[config.mk]
export PLATFORM = ihp-sg13g2
export DESIGN_NAME = cp0
export DESIGN_NICKNAME = d
export VERILOG_FILES = /design/src/rtl/cp0_pkg.sv /design/src/rtl/cp0_req.sv /design/src/rtl/cp0.sv
export SDC_FILE = /design/constraint.sdc
export NUM_CORES = 1
export LEC_CHECK = 0
export ABC_AREA = 1
export CORE_UTILIZATION = 64
export DETAILED_ROUTE_END_ITERATION = 10
export DONT_BUFFER_PORTS = 1
export GPL_TIMING_DRIVEN = 0
export PLACE_DENSITY = 0.82
export RECOVER_POWER = 100
export SLEW_MARGIN = 25
export SYNTH_ARGS = -nofsm -noshare
export SYNTH_HDL_FRONTEND = slang
export SYNTH_HIERARCHICAL = 1
export SYNTH_SLANG_ARGS = --single-unit
export TNS_END_PERCENT = 50
[constraint.sdc]
create_clock -name clk -period 1.8 [get_ports clk]
set_clock_uncertainty 0.1 [all_clocks]
set_input_delay 0 -clock clk [delete_from_list [all_inputs] [get_ports clk]]
set_output_delay 0 -clock clk [all_outputs]
set_load 0.05 [all_outputs]
[src/rtl/cp0_pkg.sv]
// Shared CP0 definitions: register indices, exception codes, field positions
// and the exception handler entry point used by the fetch stage.
package cp0_defs;

  // CP0 register indices as seen by mfc0/mtc0
  localparam logic [4:0] REG_SR    = 5'd12;
  localparam logic [4:0] REG_CAUSE = 5'd13;
  localparam logic [4:0] REG_EPC   = 5'd14;
  localparam logic [4:0] REG_PRID  = 5'd15;

  // Exception codes carried down the pipeline
  localparam logic [4:0] EXC_INT  = 5'd0;
  localparam logic [4:0] EXC_ADEL = 5'd4;
  localparam logic [4:0] EXC_ADES = 5'd5;
  localparam logic [4:0] EXC_RI   = 5'd10;
  localparam logic [4:0] EXC_OV   = 5'd12;

  // Field bit positions
  localparam int IM_HI  = 15;
  localparam int IM_LO  = 10;
  localparam int EXL_B  = 1;
  localparam int IE_B   = 0;
  localparam int BD_B   = 31;
  localparam int IP_HI  = 15;
  localparam int IP_LO  = 10;
  localparam int EXC_HI = 6;
  localparam int EXC_LO = 2;

  // Handler address, shared with the fetch stage flush logic
  localparam logic [31:0] HANDLER_ADDR = 32'h0000_4180;

  // Assemble the architectural SR view; unimplemented bits read 0
  function automatic logic [31:0] pack_sr(input logic [5:0] im,
                                          input logic exl,
                                          input logic ie);
    return {16'd0, im, 8'd0, exl, ie};
  endfunction

  // Assemble the architectural Cause view; unimplemented bits read 0
  function automatic logic [31:0] pack_cause(input logic       bd,
                                             input logic [5:0] ip,
                                             input logic [4:0] exc_code);
    return {bd, 15'd0, ip, 3'd0, exc_code, 2'd0};
  endfunction

endpackage

[src/rtl/cp0_req.sv]
// Combinational request logic: decides whether an interrupt or exception is
// taken this cycle and which ExcCode gets recorded.
module cp0_req
  import cp0_defs::*;
(
  input  logic [5:0] hw_int,
  input  logic [5:0] im,
  input  logic       ie,
  input  logic       exl,
  input  logic [4:0] exc_code_in,
  output logic       int_req,
  output logic [4:0] exc_code_sel
);

  logic irq;
  logic exc;

  // An enabled interrupt outranks a simultaneous synchronous exception
  always_comb begin
    irq          = (|(hw_int & im)) & ie & ~exl;
    exc          = (exc_code_in != EXC_INT) & ~exl;
    int_req      = irq | exc;
    exc_code_sel = irq ? EXC_INT : exc_code_in;
  end

endmodule

[src/rtl/cp0.sv]
// Coprocessor 0: SR/Cause/EPC/PRId state, exception commit in MEM, mfc0/mtc0.
module cp0
  import cp0_defs::*;
#(
  parameter logic [31:0] PRID_VALUE = 32'h5043_5037
) (
  input  logic        clk,
  input  logic        reset,
  input  logic [4:0]  A1,
  input  logic [4:0]  A2,
  input  logic [31:0] Din,
  input  logic        WE,
  input  logic [31:0] pc_MEM,
  input  logic        BD_in,
  input  logic [4:0]  ExcCode_in,
  input  logic [5:0]  HWInt,
  input  logic        EXLClr,
  output logic        IntReq,
  output logic [31:0] EPC,
  output logic [31:0] Dout
);

  logic [5:0]  im_q;
  logic        exl_q;
  logic        ie_q;
  logic        bd_q;
  logic [5:0]  ip_q;
  logic [4:0]  exc_code_q;
  logic [31:0] epc_q;

  logic        int_req;
  logic [4:0]  exc_code_sel;
  logic [31:0] sr_word;
  logic [31:0] cause_word;

  cp0_req u_req (
    .hw_int       (HWInt),
    .im           (im_q),
    .ie           (ie_q),
    .exl          (exl_q),
    .exc_code_in  (ExcCode_in),
    .int_req      (int_req),
    .exc_code_sel (exc_code_sel)
  );

  // State update; priority is reset, then exception entry, then eret, then mtc0
  always_ff @(posedge clk) begin
    if (reset) begin
      im_q       <= '0;
      exl_q      <= 1'b0;
      ie_q       <= 1'b0;
      bd_q       <= 1'b0;
      ip_q       <= '0;
      exc_code_q <= '0;
      epc_q      <= '0;
    end else begin
      ip_q <= HWInt;
      if (int_req) begin
        exl_q      <= 1'b1;
        exc_code_q <= exc_code_sel;
        bd_q       <= BD_in;
        epc_q      <= BD_in ? (pc_MEM - 32'd4) : pc_MEM;
      end else if (EXLClr) begin
        exl_q <= 1'b0;
      end else if (WE) begin
        case (A2)
          REG_SR: begin
            im_q  <= Din[IM_HI:IM_LO];
            exl_q <= Din[EXL_B];
            ie_q  <= Din[IE_B];
          end
          REG_EPC: epc_q <= Din;
          default: ;
        endcase
      end
    end
  end

  // Read mux and EPC forwarding so an eret right after mtc0 EPC sees the new value
  always_comb begin
    sr_word    = pack_sr(im_q, exl_q, ie_q);
    cause_word = pack_cause(bd_q, ip_q, exc_code_q);
    IntReq     = int_req;
    EPC        = (WE && (A2 == REG_EPC) && !int_req) ? Din : epc_q;
    case (A1)
      REG_SR:    Dout = sr_word;
      REG_CAUSE: Dout = cause_word;
      REG_EPC:   Dout = epc_q;
      REG_PRID:  Dout = PRID_VALUE;
      default:   Dout = 32'd0;
    endcase
  end

endmodule
==> metrics.txt, run 1 <==
# TYPE chip_impl_metric gauge
chip_impl_info{name="status",value="complete, but fails checks"} 1
chip_impl_info{name="failed_checks",value="negative setup slack"} 1
chip_impl_metric{name="fillCellCount",unit=""} 165
chip_impl_metric{name="firstDrtPassIters",unit=""} 5
chip_impl_metric{name="metal3_length",unit="mm"} 11.4
chip_impl_metric{name="maxClockFrequency",unit="MHz"} 483
chip_impl_info{name="rsz0062_at_grt",value="true"} 1
chip_impl_metric{name="tightest_slew",unit="ns"} 0.635
chip_impl_metric{name="die_x",unit="um"} 140
chip_impl_metric{name="place.detailed.hpwl",unit="mm"} 17.1
chip_impl_info{name="cell_with_the_most_instances_on_the_worst_path",value="sg13g2_nand2_2"} 1
chip_impl_info{name="crit_path_end_kind",value="output port"} 1
chip_impl_metric{name="ratio_of_cells_with_drive_above_1_in_the_final_layout",unit="%"} 15.9
chip_impl_metric{name="cp_data_arrival_time",unit="ns"} 1.97
chip_impl_info{name="setup.worst_path.start_class",value="flip-flop"} 1
chip_impl_metric{name="yosysSeqAreaShare",unit="%"} 36.3
chip_impl_metric{name="num_rows",unit=""} 27
chip_impl_metric{name="post_synth_and_or_nand_nor_area_fraction",unit="%"} 30.2
chip_impl_metric{name="antenna_violating_nets_post_route",unit=""} 0
chip_impl_metric{name="ys_warn_count",unit=""} 4
chip_impl_metric{name="synth_cell_types",unit=""} 32
chip_impl_metric{name="grt_pass1_vias",unit=""} 5475
chip_impl_metric{name="maxCapViolCount",unit=""} 0
chip_impl_info{name="most_used_flip_flop_cell_after_synthesis",value="sg13g2_dfrbpq_1"} 1
chip_impl_metric{name="relSlewSlack",unit="%"} 74.7
chip_impl_metric{name="final_worst_path_period_share",unit="%"} 115
chip_impl_metric{name="critical_path.n_buffers_inverters",unit=""} 8
chip_impl_metric{name="final_nets",unit=""} 881
chip_impl_metric{name="pins_over_their_fanout_limit",unit=""} 0
chip_impl_info{name="crit_slowest_cell",value="sg13g2_mux2_2"} 1
chip_impl_metric{name="effective_utilization_at_floorplan",unit="%"} 66.0
chip_impl_metric{name="p_leak",unit="uW"} 0.159
chip_impl_metric{name="numClockSinks",unit=""} 52
chip_impl_metric{name="drt-total-wl",unit="mm"} 33.9
chip_impl_metric{name="fp.dieH",unit="um"} 140
chip_impl_metric{name="cts-buffers-inserted",unit=""} 9
chip_impl_metric{name="clk-insertion-delay-late",unit="ns"} 0.26
chip_impl_metric{name="metal4WireLength",unit="mm"} 9.13
chip_impl_info{name="dominant_combinational_cell_family_by_area_after_synthesis",value="simple AND/OR/NAND/NOR gates"} 1
chip_impl_info{name="clock-root-buffer",value="sg13g2_buf_4"} 1
chip_impl_metric{name="clockBufferDepth",unit=""} 2
chip_impl_metric{name="placed_cells_incl_taps",unit=""} 660
chip_impl_metric{name="routabilityCongestion",unit=""} 0.547
chip_impl_metric{name="floorplan.die_area",unit="mm^2"} 0.0195
chip_impl_info{name="min_path_type",value="primary input to flip-flop"} 1
chip_impl_metric{name="critPathMaxFanout",unit=""} 4
chip_impl_metric{name="synth-seq-cells",unit=""} 52
chip_impl_metric{name="grt_first_pass_wirelength",unit="mm"} 43.2
chip_impl_metric{name="muxShareOfSynthArea",unit="%"} 1.29
chip_impl_metric{name="top_ports",unit=""} 155
chip_impl_metric{name="vias",unit=""} 6344
chip_impl_metric{name="globalRoute.totalOverflow",unit=""} 0
chip_impl_metric{name="io_buffers",unit=""} 0
chip_impl_metric{name="netlist_instances",unit=""} 579
chip_impl_metric{name="drv_slew",unit=""} 0
chip_impl_metric{name="postSynthAreaPerCell",unit="um^2"} 12.1
chip_impl_metric{name="finalWorstSetupSlack",unit="ns"} -0.271
chip_impl_metric{name="tap_count",unit=""} 0
chip_impl_metric{name="timing.critical_path.slowest_cell_delay",unit="ns"} 0.26
chip_impl_metric{name="synthXorXnorAreaFrac",unit="%"} 0.827
chip_impl_metric{name="fin_cells",unit=""} 793
chip_impl_metric{name="detail_route.vias_per_cell",unit=""} 8.00
chip_impl_metric{name="syn-cell-area",unit="mm^2"} 0.00702
chip_impl_metric{name="timing.critical_path.required",unit="ns"} 1.70
chip_impl_metric{name="post-route-min-period",unit="ns"} 2.07
chip_impl_info{name="dr.max_layer_used",value="Metal5"} 1
chip_impl_metric{name="drt_drc_violations_left",unit=""} 0
chip_impl_metric{name="synth_compound_area_share",unit="%"} 21.3
chip_impl_metric{name="maximum_number_of_pins_on_one_net_before_global_route_repair",unit=""} 9
chip_impl_metric{name="initialDrtViolationCount",unit=""} 1370
chip_impl_metric{name="floorplan.core_area",unit="mm^2"} 0.0106
chip_impl_info{name="path_cells",value="nand2_2 -> nand2_2 -> inv_2 -> nand2_2 -> nand2_2 -> nand2_2 -> buf_8 -> nor2_2 -> buf_2 -> buf_8 -> buf_16 -> buf_1 -> buf_8 -> buf_8 -> mux2_2"} 1
chip_impl_metric{name="synthToLayoutAreaGrowth",unit="%"} 45.1
chip_impl_metric{name="worst_ir_drop_vdd",unit="V"} 0.00303
chip_impl_metric{name="dpl_cell_area",unit="mm^2"} 0.00761
chip_impl_metric{name="clock_tree.htree_level_count",unit=""} 3
chip_impl_metric{name="finalInstanceArea",unit="mm^2"} 0.0102
chip_impl_info{name="worstSetupPathType",value="flip-flop to output port"} 1
chip_impl_info{name="cpLargestDelayFamily",value="buffers and inverters"} 1
chip_impl_metric{name="antenna_found_initial",unit=""} 0
chip_impl_metric{name="cell_area_power_density",unit="mW/mm^2"} 287
chip_impl_metric{name="metal2_wirelength",unit="mm"} 12.7
chip_impl_metric{name="n_antenna_cell",unit=""} 0
chip_impl_metric{name="clk_pin_slew_worst_paths",unit="ns"} 0.07
chip_impl_metric{name="avgRoutedWirePerCell",unit="um"} 42.7
chip_impl_info{name="clock_tree_from_tritoncts",value="done"} 1
chip_impl_metric{name="grt_util_all_layers",unit="%"} 20.7
chip_impl_metric{name="number_of_failing_hold_endpoints_at_the_final_stage",unit=""} 0
chip_impl_metric{name="report.final.setup_viol",unit=""} 68
path summary, 6_finish.rpt:
path                              start  slack, ns                    endpoint  cells past startpoint
max                im_q[3]$_SDFFE_PP0P_      -0.27                     EPC[25]                     15
min                          pc_MEM[24]       0.06      epc_q[30]$_SDFFE_PP0P_                      5
max reg2reg        im_q[3]$_SDFFE_PP0P_      -0.19      epc_q[17]$_SDFFE_PP0P_                     14
min reg2reg  exc_code_q[4]$_SDFFE_PP0P_       0.23  exc_code_q[4]$_SDFFE_PP0P_                      2
worst min-delay path, stage by stage:
cell and delay (ns):
sg13g2_nand3b_1 0.06, sg13g2_nor4_1 0.08, sg13g2_nand4_1 0.09, sg13g2_a21o_1 0.12, sg13g2_a21oi_1 0.05
state kept, by name, summed over array words and instances, names as in the netlist:
register    count
ie_q            1
bd_q            1
im_q            6
ip_q            6
exl_q           1
exc_code_q      5
epc_q          32
report_power, final:
group | internal (uW) | switching, uW
combinational | 253 | 456
sequential | 1650 | 46.6
clock | 193 | 330
cell usage in the layout, fill, tap and decap left out, types with 21 or more instances in the layout:
| cell type | count |
|---|---|
| sg13g2_dlygate4sd3_1 | 92 |
| sg13g2_a21oi_1 | 49 |
| sg13g2_tiehi | 52 |
| sg13g2_nand2_1 | 97 |
| sg13g2_buf_4 | 21 |
| sg13g2_dfrbpq_1 | 45 |
| sg13g2_nor2b_1 | 21 |
| sg13g2_nor2_1 | 37 |
| sg13g2_inv_1 | 81 |
| sg13g2_o21ai_1 | 63 |
| sg13g2_buf_1 | 48 |
| sg13g2_nand3_1 | 30 |
area by class of cell:
| type | instances | area [um^2] | area share (%) |
|---|---|---|---|
| clock buffers | 9 | 131 | 1.28 |
| tie cells | 52 | 377 | 3.71 |
| repair buffers | 150 | 2300 | 22.6 |
| clock inverters | 4 | 21.8 | 0.214 |
| multi-input cells | 413 | 3890 | 38.2 |
| inverters | 83 | 470 | 4.61 |
| plain buffers | 30 | 432 | 4.24 |
| flip-flops and latches | 52 | 2560 | 25.1 |
what timing repair did:
item                       in CTS  in global routing
hold buffers                   91                  1
setup buffers                  19                 11
pin swaps                      11                 16
gates resized for setup        83                 46
setup endpoints to repair      64                 71
hold endpoints to repair       52                  1
cell usage after synthesis, types with 3 or more instances:
| cell | n | share of area, % |
|---|---|---|
| sg13g2_nor2_1 | 47 | 4.9 |
| sg13g2_o21ai_1 | 63 | 8.1 |
| sg13g2_nand2b_1 | 3 | 0.39 |
| sg13g2_inv_1 | 79 | 6.1 |
| sg13g2_nor2b_1 | 22 | 2.8 |
| sg13g2_nand2_2 | 14 | 2.2 |
| sg13g2_nand2_1 | 102 | 11 |
| sg13g2_mux2_1 | 5 | 1.3 |
| sg13g2_a21oi_1 | 59 | 7.6 |
| sg13g2_nor3_2 | 4 | 0.93 |
| sg13g2_buf_1 | 23 | 2.4 |
| sg13g2_buf_2 | 6 | 0.78 |
| sg13g2_nor3_1 | 7 | 0.90 |
| sg13g2_nor2_2 | 6 | 0.93 |
| sg13g2_a21oi_2 | 4 | 0.83 |
| sg13g2_dfrbpq_1 | 52 | 36 |
| sg13g2_a21o_1 | 8 | 1.4 |
| sg13g2_a221oi_1 | 9 | 1.9 |
| sg13g2_nand3_1 | 30 | 3.9 |
| sg13g2_a22oi_1 | 9 | 1.4 |
| sg13g2_nand4_1 | 9 | 1.4 |
routing by layer:
| metal | vias up | track usage (%) |
|---|---|---|
| Metal2 | 2834 | 51.0 |
| Metal4 | 120 | 11.9 |
| Metal1 | 2306 | - |
| Metal3 | 1084 | 24.8 |
| Metal5 | - | 0 |
cell families after synthesis:
family / Yosys count
mux: 5
other cells: 1
flops: 52
buf+inv: 113
xor+xnor: 4
simple gates: 252
compound gates: 152
through the flow:
stage / total power, uW / TNS (ns) / worst slack, ns / hold slack [ns] / util [%]
after floorplan: 2040 / 0 / 0.205 / -0.00987 / -
after global placement: 2120 / -2.18 / -0.136 / -0.00855 / 69.5
after detailed placement: 2150 / -17.85 / -0.697 / -0.00743 / 71.5
after CTS: 2750 / -3.25 / -0.169 / 0.00164 / 92.8
after global routing: 2970 / -12.18 / -0.327 / 0.0598 / 95.8
final: 2930 / -9.30 / -0.271 / 0.0599 / 95.8
Power figures use the tool's default switching activity.
==> inputs of run 2 (changes only) <==
==> constraint.sdc (replaced) <==
create_clock -name clk -period 1.8 [get_ports clk]
set_clock_uncertainty 0.1 [all_clocks]
set_input_delay 0.09 -clock clk [delete_from_list [all_inputs] [get_ports clk]]
set_output_delay 0.09 -clock clk [all_outputs]
set_load 0.05 [all_outputs]
==> run 2 against run 1 <==
Against the previous run: the flow still finishes with violations (negative setup slack); non-clock buffer count is 4 lower; clock power is 3% lower; sequential share of layout area hardly changed; highest routed layer unchanged.
==> metrics.txt, run 2 (synthesis results as in run 1) <==
# TYPE chip_impl_metric gauge
chip_impl_metric{name="seqCellArea",unit="mm^2"} 0.00256
chip_impl_info{name="biggest_regs",value="epc_q x32, im_q x6, ip_q x6"} 1
chip_impl_info{name="rsz0062_at_grt",value="true"} 1
chip_impl_metric{name="critPathMaxFanout",unit=""} 4
chip_impl_metric{name="avgRoutedWirePerCell",unit="um"} 41.7
chip_impl_metric{name="die_x",unit="um"} 140
chip_impl_metric{name="floorplan.die_area",unit="mm^2"} 0.0195
chip_impl_metric{name="numClockSinks",unit=""} 52
chip_impl_info{name="final_common_cell",value="sg13g2_nand2_1"} 1
chip_impl_metric{name="grt_util_all_layers",unit="%"} 18.6
chip_impl_metric{name="sequential_cell_fraction_of_total_power",unit="%"} 58.7
chip_impl_info{name="dr.max_layer_used",value="Metal5"} 1
chip_impl_metric{name="multi_input_comb_area",unit="mm^2"} 0.00389
chip_impl_info{name="failed_checks",value="negative setup slack"} 1
chip_impl_metric{name="fin_tns_setup",unit="ns"} -12.29
chip_impl_metric{name="drt_drc_violations_left",unit=""} 0
chip_impl_metric{name="effective_utilization_at_floorplan",unit="%"} 66.0
chip_impl_info{name="worstSetupPathType",value="flip-flop to output port"} 1
chip_impl_metric{name="detail_route.vias_per_cell",unit=""} 7.87
chip_impl_info{name="mostFrequentLayoutCells",value="91 x sg13g2_nand2_1, 78 x sg13g2_inv_1, 75 x sg13g2_dlygate4sd3_1"} 1
chip_impl_metric{name="net-switching-power",unit="uW"} 808
chip_impl_info{name="min_path_type",value="primary input to flip-flop"} 1
chip_impl_metric{name="fp.dieH",unit="um"} 140
chip_impl_metric{name="routabilityCongestion",unit=""} 0.547
chip_impl_metric{name="number_of_failing_hold_endpoints_at_the_final_stage",unit=""} 0
chip_impl_info{name="setup.worst_path.start_class",value="flip-flop"} 1
chip_impl_metric{name="fillCellCount",unit=""} 177
chip_impl_metric{name="num_rows",unit=""} 27
chip_impl_metric{name="min_path_cells",unit=""} 3
chip_impl_metric{name="firstDrtPassIters",unit=""} 6
chip_impl_metric{name="synthToLayoutAreaGrowth",unit="%"} 45.0
chip_impl_metric{name="r2r.worst_path.cells",unit=""} 14
chip_impl_metric{name="relSlewSlack",unit="%"} 73.6
chip_impl_metric{name="drt-total-wl",unit="mm"} 32.9
chip_impl_metric{name="power_report.internal_total",unit="uW"} 2080
chip_impl_metric{name="clkPwrFrac",unit="%"} 17.6
chip_impl_metric{name="metal3_length",unit="mm"} 11.4
chip_impl_info{name="largest-register",value="epc_q"} 1
chip_impl_metric{name="initialDrtViolationCount",unit=""} 1386
chip_impl_metric{name="report.final.setup_viol",unit=""} 72
chip_impl_info{name="clock_tree_from_tritoncts",value="done"} 1
chip_impl_metric{name="antenna_violating_nets_post_route",unit=""} 0
chip_impl_metric{name="place.detailed.hpwl",unit="mm"} 17.1
chip_impl_metric{name="grt_first_pass_wirelength",unit="mm"} 39.2
chip_impl_metric{name="cts-buffers-inserted",unit=""} 9
chip_impl_metric{name="switching_share",unit="%"} 28.0
chip_impl_metric{name="io_buffers",unit=""} 0
chip_impl_metric{name="clk_pin_slew_worst_paths",unit="ns"} 0.06
chip_impl_info{name="crit_path_end_kind",value="output port"} 1
chip_impl_metric{name="maxClockFrequency",unit="MHz"} 475
chip_impl_metric{name="post-route-min-period",unit="ns"} 2.11
chip_impl_metric{name="final_worst_path_period_share",unit="%"} 117
chip_impl_metric{name="clockBufferDepth",unit=""} 2
chip_impl_metric{name="clk-insertion-delay-late",unit="ns"} 0.25
chip_impl_metric{name="p_leak",unit="uW"} 0.160
chip_impl_metric{name="maxCapViolCount",unit=""} 0
chip_impl_metric{name="ratio_of_cells_with_drive_above_1_in_the_final_layout",unit="%"} 16.9
chip_impl_metric{name="cp_data_arrival_time",unit="ns"} 1.92
chip_impl_metric{name="antenna_found_initial",unit=""} 0
chip_impl_metric{name="top_ports",unit=""} 155
chip_impl_info{name="clock-root-buffer",value="sg13g2_buf_4"} 1
chip_impl_metric{name="tightest_slew",unit="ns"} 0.663
chip_impl_metric{name="drv_slew",unit=""} 0
chip_impl_info{name="status",value="complete, but fails checks"} 1
chip_impl_metric{name="globalRoute.totalOverflow",unit=""} 0
chip_impl_metric{name="dp_worst_setup_slack",unit="ns"} -0.787
chip_impl_metric{name="metal2_wirelength",unit="mm"} 12.3
chip_impl_metric{name="worst_ir_drop_vdd",unit="V"} 0.00437
chip_impl_metric{name="vias",unit=""} 6208
chip_impl_metric{name="final_nets",unit=""} 877
chip_impl_metric{name="grt_pass1_vias",unit=""} 5148
chip_impl_metric{name="largest_register_ffs",unit=""} 32
chip_impl_metric{name="pins_over_their_fanout_limit",unit=""} 0
chip_impl_metric{name="n_antenna_cell",unit=""} 0
chip_impl_metric{name="clock_tree.htree_level_count",unit=""} 3
chip_impl_metric{name="power_frac_comb",unit="%"} 23.7
chip_impl_metric{name="finalWorstSetupSlack",unit="ns"} -0.306
chip_impl_metric{name="metal4WireLength",unit="mm"} 8.52
chip_impl_metric{name="floorplan.core_area",unit="mm^2"} 0.0106
chip_impl_metric{name="cell_area_power_density",unit="mW/mm^2"} 284
chip_impl_metric{name="tap_count",unit=""} 0
chip_impl_metric{name="maximum_number_of_pins_on_one_net_before_global_route_repair",unit=""} 9
chip_impl_metric{name="timing.critical_path.required",unit="ns"} 1.61
## run 2: worst paths after layout
| kind | from | slack (ns) | to |
|---|---|---|---|
| max reg2reg | im_q[3]$_SDFFE_PP0P_ | -0.27 | im_q[3]$_SDFFE_PP0P_ |
| max | im_q[3]$_SDFFE_PP0P_ | -0.31 | EPC[7] |
| min | pc_MEM[21] | 0.04 | epc_q[21]$_SDFFE_PP0P_ |
| min reg2reg | exc_code_q[4]$_SDFFE_PP0P_ | 0.21 | exc_code_q[4]$_SDFFE_PP0P_ |
## run 2: stage by stage
| step | power (uW) | instances | cell area [um^2] | hold slack (ns) | utilization [%] |
|---|---|---|---|---|---|
| CTS | 2720 | 771 | 9640 | 0.000708 | 90.7 |
| floorplan | 2040 | 630 | 7390 | 0.0801 | - |
| global placement | 2120 | 630 | 7390 | 0.0815 | 69.5 |
| finish | 2890 | 789 | 10200 | 0.0367 | 95.7 |
| detailed placement | 2150 | 660 | 7610 | 0.0826 | 71.5 |
| global route | 2930 | 789 | 10200 | 0.00715 | 95.7 |
## run 2: what timing repair did
action / CTS / global route
hold endpoints to repair: 51 / 3
pin swaps: 14 / 17
setup buffers: 26 / 20
hold buffers: 72 / 3
endpoints found under the setup margin: 66 / 72
resized for setup: 91 / 56
## run 2: layout make-up
type,instances,share of cell area (%)
clock buffer,9,1.28
clock inverter,4,0.214
sequential,52,25.2
buffer,30,4.19
inverter,83,4.71
multi-input combinational,413,38.3
tie,52,3.71
timing repair buffer,146,22.5
## run 2: layer usage
metal / global-route usage [%] / vias to the layer above
Metal1: - / 2309
Metal2: 47.3 / 2723
Metal3: 23.6 / 1028
Metal4: 7.35 / 148
Metal5: 0 / -
## run 2: worst max-delay path, stage by stage (launching register included)
cell             delay [ns]
sg13g2_dfrbpq_2        0.20
sg13g2_nand2_2         0.03
sg13g2_nand2_1         0.06
sg13g2_inv_1           0.05
sg13g2_nand2_2         0.08
sg13g2_nand2_2         0.04
sg13g2_nand2_2         0.18
sg13g2_buf_8           0.14
sg13g2_nor2_2          0.08
sg13g2_buf_2           0.11
sg13g2_buf_8           0.09
sg13g2_buf_1           0.13
sg13g2_buf_16          0.11
sg13g2_nand2_1         0.09
sg13g2_o21ai_1         0.25
## run 2: power by group through the flow
stage	Combinational, uW	Clock, uW	Sequential, uW
2_1_floorplan	349	0	1690
3_3_place_gp	416	0	1700
3_5_place_dp	445	0	1700
4_1_cts	579	462	1680
5_1_grt	700	539	1690
6_report	685	508	1690
==> inputs of run 3 (changes only) <==
Clock period 1.8 ns to 2.5 ns, I/O delays scaled along.
==> run 3 against run 2 <==
Against the previous run: the run now ends clean; global-route usage decreased by 3.5 points; sequential share of layout area increased by 4.4 points; register-to-register slack improved by 0.38 ns; count of clock-buffer cells in the layout unchanged; design area decreased by 15%; sequential power decreased by 28%; final cell count decreased by 8.6%; hold slack got worse by 0.020 ns; clock power decreased by 35%; core utilization decreased by 15 points; combinational power decreased by 44%; total power decreased by 33%.
==> metrics.txt, run 3 (synthesis results as in run 1) <==
# TYPE chip_impl_metric gauge
chip_impl_metric{name="vias",unit=""} 4597
chip_impl_metric{name="maxCapViolCount",unit=""} 0
chip_impl_metric{name="avgRoutedWirePerCell",unit="um"} 29.9
chip_impl_metric{name="numClockSinks",unit=""} 52
chip_impl_metric{name="final_nets",unit=""} 809
chip_impl_metric{name="p_leak",unit="uW"} 0.169
chip_impl_metric{name="drt_drc_violations_left",unit=""} 0
chip_impl_metric{name="tap_count",unit=""} 0
chip_impl_metric{name="finalWorstSetupSlack",unit="ns"} 0.114
chip_impl_metric{name="maximum_number_of_pins_on_one_net_before_global_route_repair",unit=""} 9
chip_impl_info{name="rsz0062_at_grt",value="false"} 1
chip_impl_metric{name="n_antenna_cell",unit=""} 0
chip_impl_metric{name="sequential_cell_fraction_of_total_power",unit="%"} 62.9
chip_impl_metric{name="clock_tree.htree_level_count",unit=""} 3
chip_impl_metric{name="number_of_failing_hold_endpoints_at_the_final_stage",unit=""} 0
chip_impl_metric{name="seqCellArea",unit="mm^2"} 0.00255
chip_impl_metric{name="fillCellCount",unit=""} 507
chip_impl_info{name="final_common_cell",value="sg13g2_nand2_1"} 1
chip_impl_metric{name="synthToLayoutAreaGrowth",unit="%"} 22.8
chip_impl_metric{name="tightest_slew",unit="ns"} 0.609
chip_impl_info{name="setup.worst_path.start_class",value="flip-flop"} 1
chip_impl_info{name="biggest_regs",value="epc_q x32, im_q x6, ip_q x6"} 1
chip_impl_metric{name="power_frac_comb",unit="%"} 20.0
chip_impl_metric{name="worst_ir_drop_vdd",unit="V"} 0.00314
chip_impl_metric{name="final_worst_path_period_share",unit="%"} 95.4
chip_impl_metric{name="relSlewSlack",unit="%"} 75.7
chip_impl_metric{name="clk-insertion-delay-late",unit="ns"} 0.24
chip_impl_metric{name="clockBufferDepth",unit=""} 2
chip_impl_metric{name="place.detailed.hpwl",unit="mm"} 17.1
chip_impl_metric{name="globalRoute.totalOverflow",unit=""} 0
chip_impl_metric{name="switching_share",unit="%"} 24.5
chip_impl_metric{name="report.final.setup_viol",unit=""} 0
chip_impl_metric{name="power_report.internal_total",unit="uW"} 1450
chip_impl_metric{name="multi_input_comb_area",unit="mm^2"} 0.00380
chip_impl_info{name="clock_tree_from_tritoncts",value="done"} 1
chip_impl_metric{name="io_buffers",unit=""} 0
chip_impl_metric{name="grt_pass1_vias",unit=""} 4394
chip_impl_metric{name="cts-buffers-inserted",unit=""} 9
chip_impl_metric{name="die_x",unit="um"} 140
chip_impl_metric{name="net-switching-power",unit="uW"} 472
chip_impl_metric{name="placed_cells_incl_taps",unit=""} 660
chip_impl_metric{name="antenna_violating_nets_post_route",unit=""} 0
chip_impl_metric{name="detail_route.vias_per_cell",unit=""} 6.38
chip_impl_metric{name="floorplan.die_area",unit="mm^2"} 0.0195
chip_impl_info{name="worstSetupPathType",value="flip-flop to flip-flop"} 1
chip_impl_metric{name="pins_over_their_fanout_limit",unit=""} 0
chip_impl_metric{name="num_rows",unit=""} 27
chip_impl_metric{name="grt_first_pass_wirelength",unit="mm"} 32.1
chip_impl_metric{name="grt_util_all_layers",unit="%"} 15.1
chip_impl_metric{name="dpl_cell_area",unit="mm^2"} 0.00761
chip_impl_metric{name="clk_pin_slew_worst_paths",unit="ns"} 0.05
chip_impl_info{name="min_path_type",value="primary input to flip-flop"} 1
chip_impl_metric{name="fp.dieH",unit="um"} 140
chip_impl_metric{name="finish.utilization",unit="%"} 81.1
chip_impl_metric{name="top_ports",unit=""} 155
chip_impl_metric{name="firstDrtPassIters",unit=""} 5
chip_impl_metric{name="antenna_found_initial",unit=""} 0
chip_impl_metric{name="drv_slew",unit=""} 0
chip_impl_metric{name="initialDrtViolationCount",unit=""} 593
chip_impl_metric{name="finalInstanceArea",unit="mm^2"} 0.00862
chip_impl_metric{name="largest_register_ffs",unit=""} 32
chip_impl_info{name="status",value="finished clean"} 1
chip_impl_metric{name="maxClockFrequency",unit="MHz"} 419
chip_impl_metric{name="routabilityCongestion",unit=""} 0.547
chip_impl_metric{name="drt-total-wl",unit="mm"} 21.5
chip_impl_metric{name="hold_slack",unit="ns"} 0.0165
chip_impl_metric{name="cp_data_arrival_time",unit="ns"} 2.40
chip_impl_info{name="mostFrequentLayoutCells",value="102 x sg13g2_nand2_1, 83 x sg13g2_inv_1, 63 x sg13g2_o21ai_1"} 1
chip_impl_metric{name="dp_worst_setup_slack",unit="ns"} -0.122
chip_impl_metric{name="cell_area_power_density",unit="mW/mm^2"} 224
chip_impl_metric{name="effective_utilization_at_floorplan",unit="%"} 66.0
chip_impl_metric{name="post-route-min-period",unit="ns"} 2.39
chip_impl_info{name="crit_path_end_kind",value="flip-flop"} 1
chip_impl_metric{name="clkPwrFrac",unit="%"} 17.2
chip_impl_metric{name="timing.critical_path.required",unit="ns"} 2.52
chip_impl_metric{name="fin_cells",unit=""} 721
chip_impl_metric{name="ratio_of_cells_with_drive_above_1_in_the_final_layout",unit="%"} 8.74
chip_impl_info{name="largest-register",value="epc_q"} 1
chip_impl_metric{name="critPathMaxFanout",unit=""} 8
chip_impl_metric{name="floorplan.core_area",unit="mm^2"} 0.0106
chip_impl_info{name="clock-root-buffer",value="sg13g2_buf_4"} 1
run 3: changes by cell type in the layout (fill, tap and decap cells not counted), sizes merged:
| cell | before | now |
|---|---|---|
| buf | 110 | 72 |
| dlygate4sd3 | 75 | 45 |
run 3: what timing repair did:
| action | in CTS | in global routing |
|---|---|---|
| setup buffers | 1 | 2 |
| setup endpoints to repair | 22 | 13 |
| hold buffers | 43 | 2 |
| resized for setup | 17 | 7 |
| endpoints found under the hold margin | 40 | 1 |
| pin swaps | 4 | 2 |
run 3: cell type report:
| type | instances | area share, % |
|---|---|---|
| Tie cell | 52 | 4.38 |
| Timing Repair Buffer | 78 | 11.9 |
| Multi-Input combinational cell | 413 | 44.1 |
| Clock inverter | 4 | 0.253 |
| Inverter | 83 | 5.41 |
| Sequential cell | 52 | 29.6 |
| Buffer | 30 | 2.88 |
| Clock buffer | 9 | 1.52 |
run 3: path summary, 6_finish.rpt:
check	from	end	slack, ns	cells after the start
min reg2reg	exc_code_q[4]$_SDFFE_PP0P_	exc_code_q[4]$_SDFFE_PP0P_	0.21	2
max	im_q[0]$_SDFFE_PP0P_	epc_q[0]$_SDFFE_PP0P_	0.11	15
max reg2reg	im_q[0]$_SDFFE_PP0P_	epc_q[0]$_SDFFE_PP0P_	0.11	15
min	Din[22]	epc_q[22]$_SDFFE_PP0P_	0.02	4
run 3: layer usage:
layer,up-vias,track usage (%),wire length [um]
Metal1,2179,-,-
Metal3,384,20.4,8330
Metal2,2017,40.4,10300
Metal5,-,0,131
Metal4,17,2.61,2770
run 3: through the flow:
| step | total power [uW] | setup TNS [ns] |
|---|---|---|
| 6_report | 1930 | 0 |
| 5_1_grt | 2000 | 0 |
| 4_1_cts | 1920 | 0 |
| 3_5_place_dp | 1550 | -1.23 |
| 3_3_place_gp | 1520 | 0 |
| 2_1_floorplan | 1470 | 0 |
run 3: power by group through the flow:
stage	clock [uW]	combinational [uW]	sequential, uW
2_1_floorplan	0	252	1220
3_3_place_gp	0	300	1220
3_5_place_dp	0	320	1230
4_1_cts	333	374	1210
5_1_grt	371	413	1210
6_report	331	385	1210
run 3: worst max-delay path, cell delays in order, from the launching register on:
cell                  delay [ns]
sg13g2_dfrbpq_1             0.21
sg13g2_nand2_2              0.05
sg13g2_nand2_2              0.05
sg13g2_nor2_2               0.06
sg13g2_nand2_2              0.08
sg13g2_nand2_2              0.04
sg13g2_nand2_2              0.18
sg13g2_buf_8                0.14
sg13g2_nor2_2               0.06
sg13g2_buf_2                0.10
sg13g2_buf_4                0.11
sg13g2_buf_2                0.11
sg13g2_nand3_1              0.09
sg13g2_dlygate4sd3_1        0.41
sg13g2_a21oi_1              0.07
sg13g2_dlygate4sd3_1        0.38
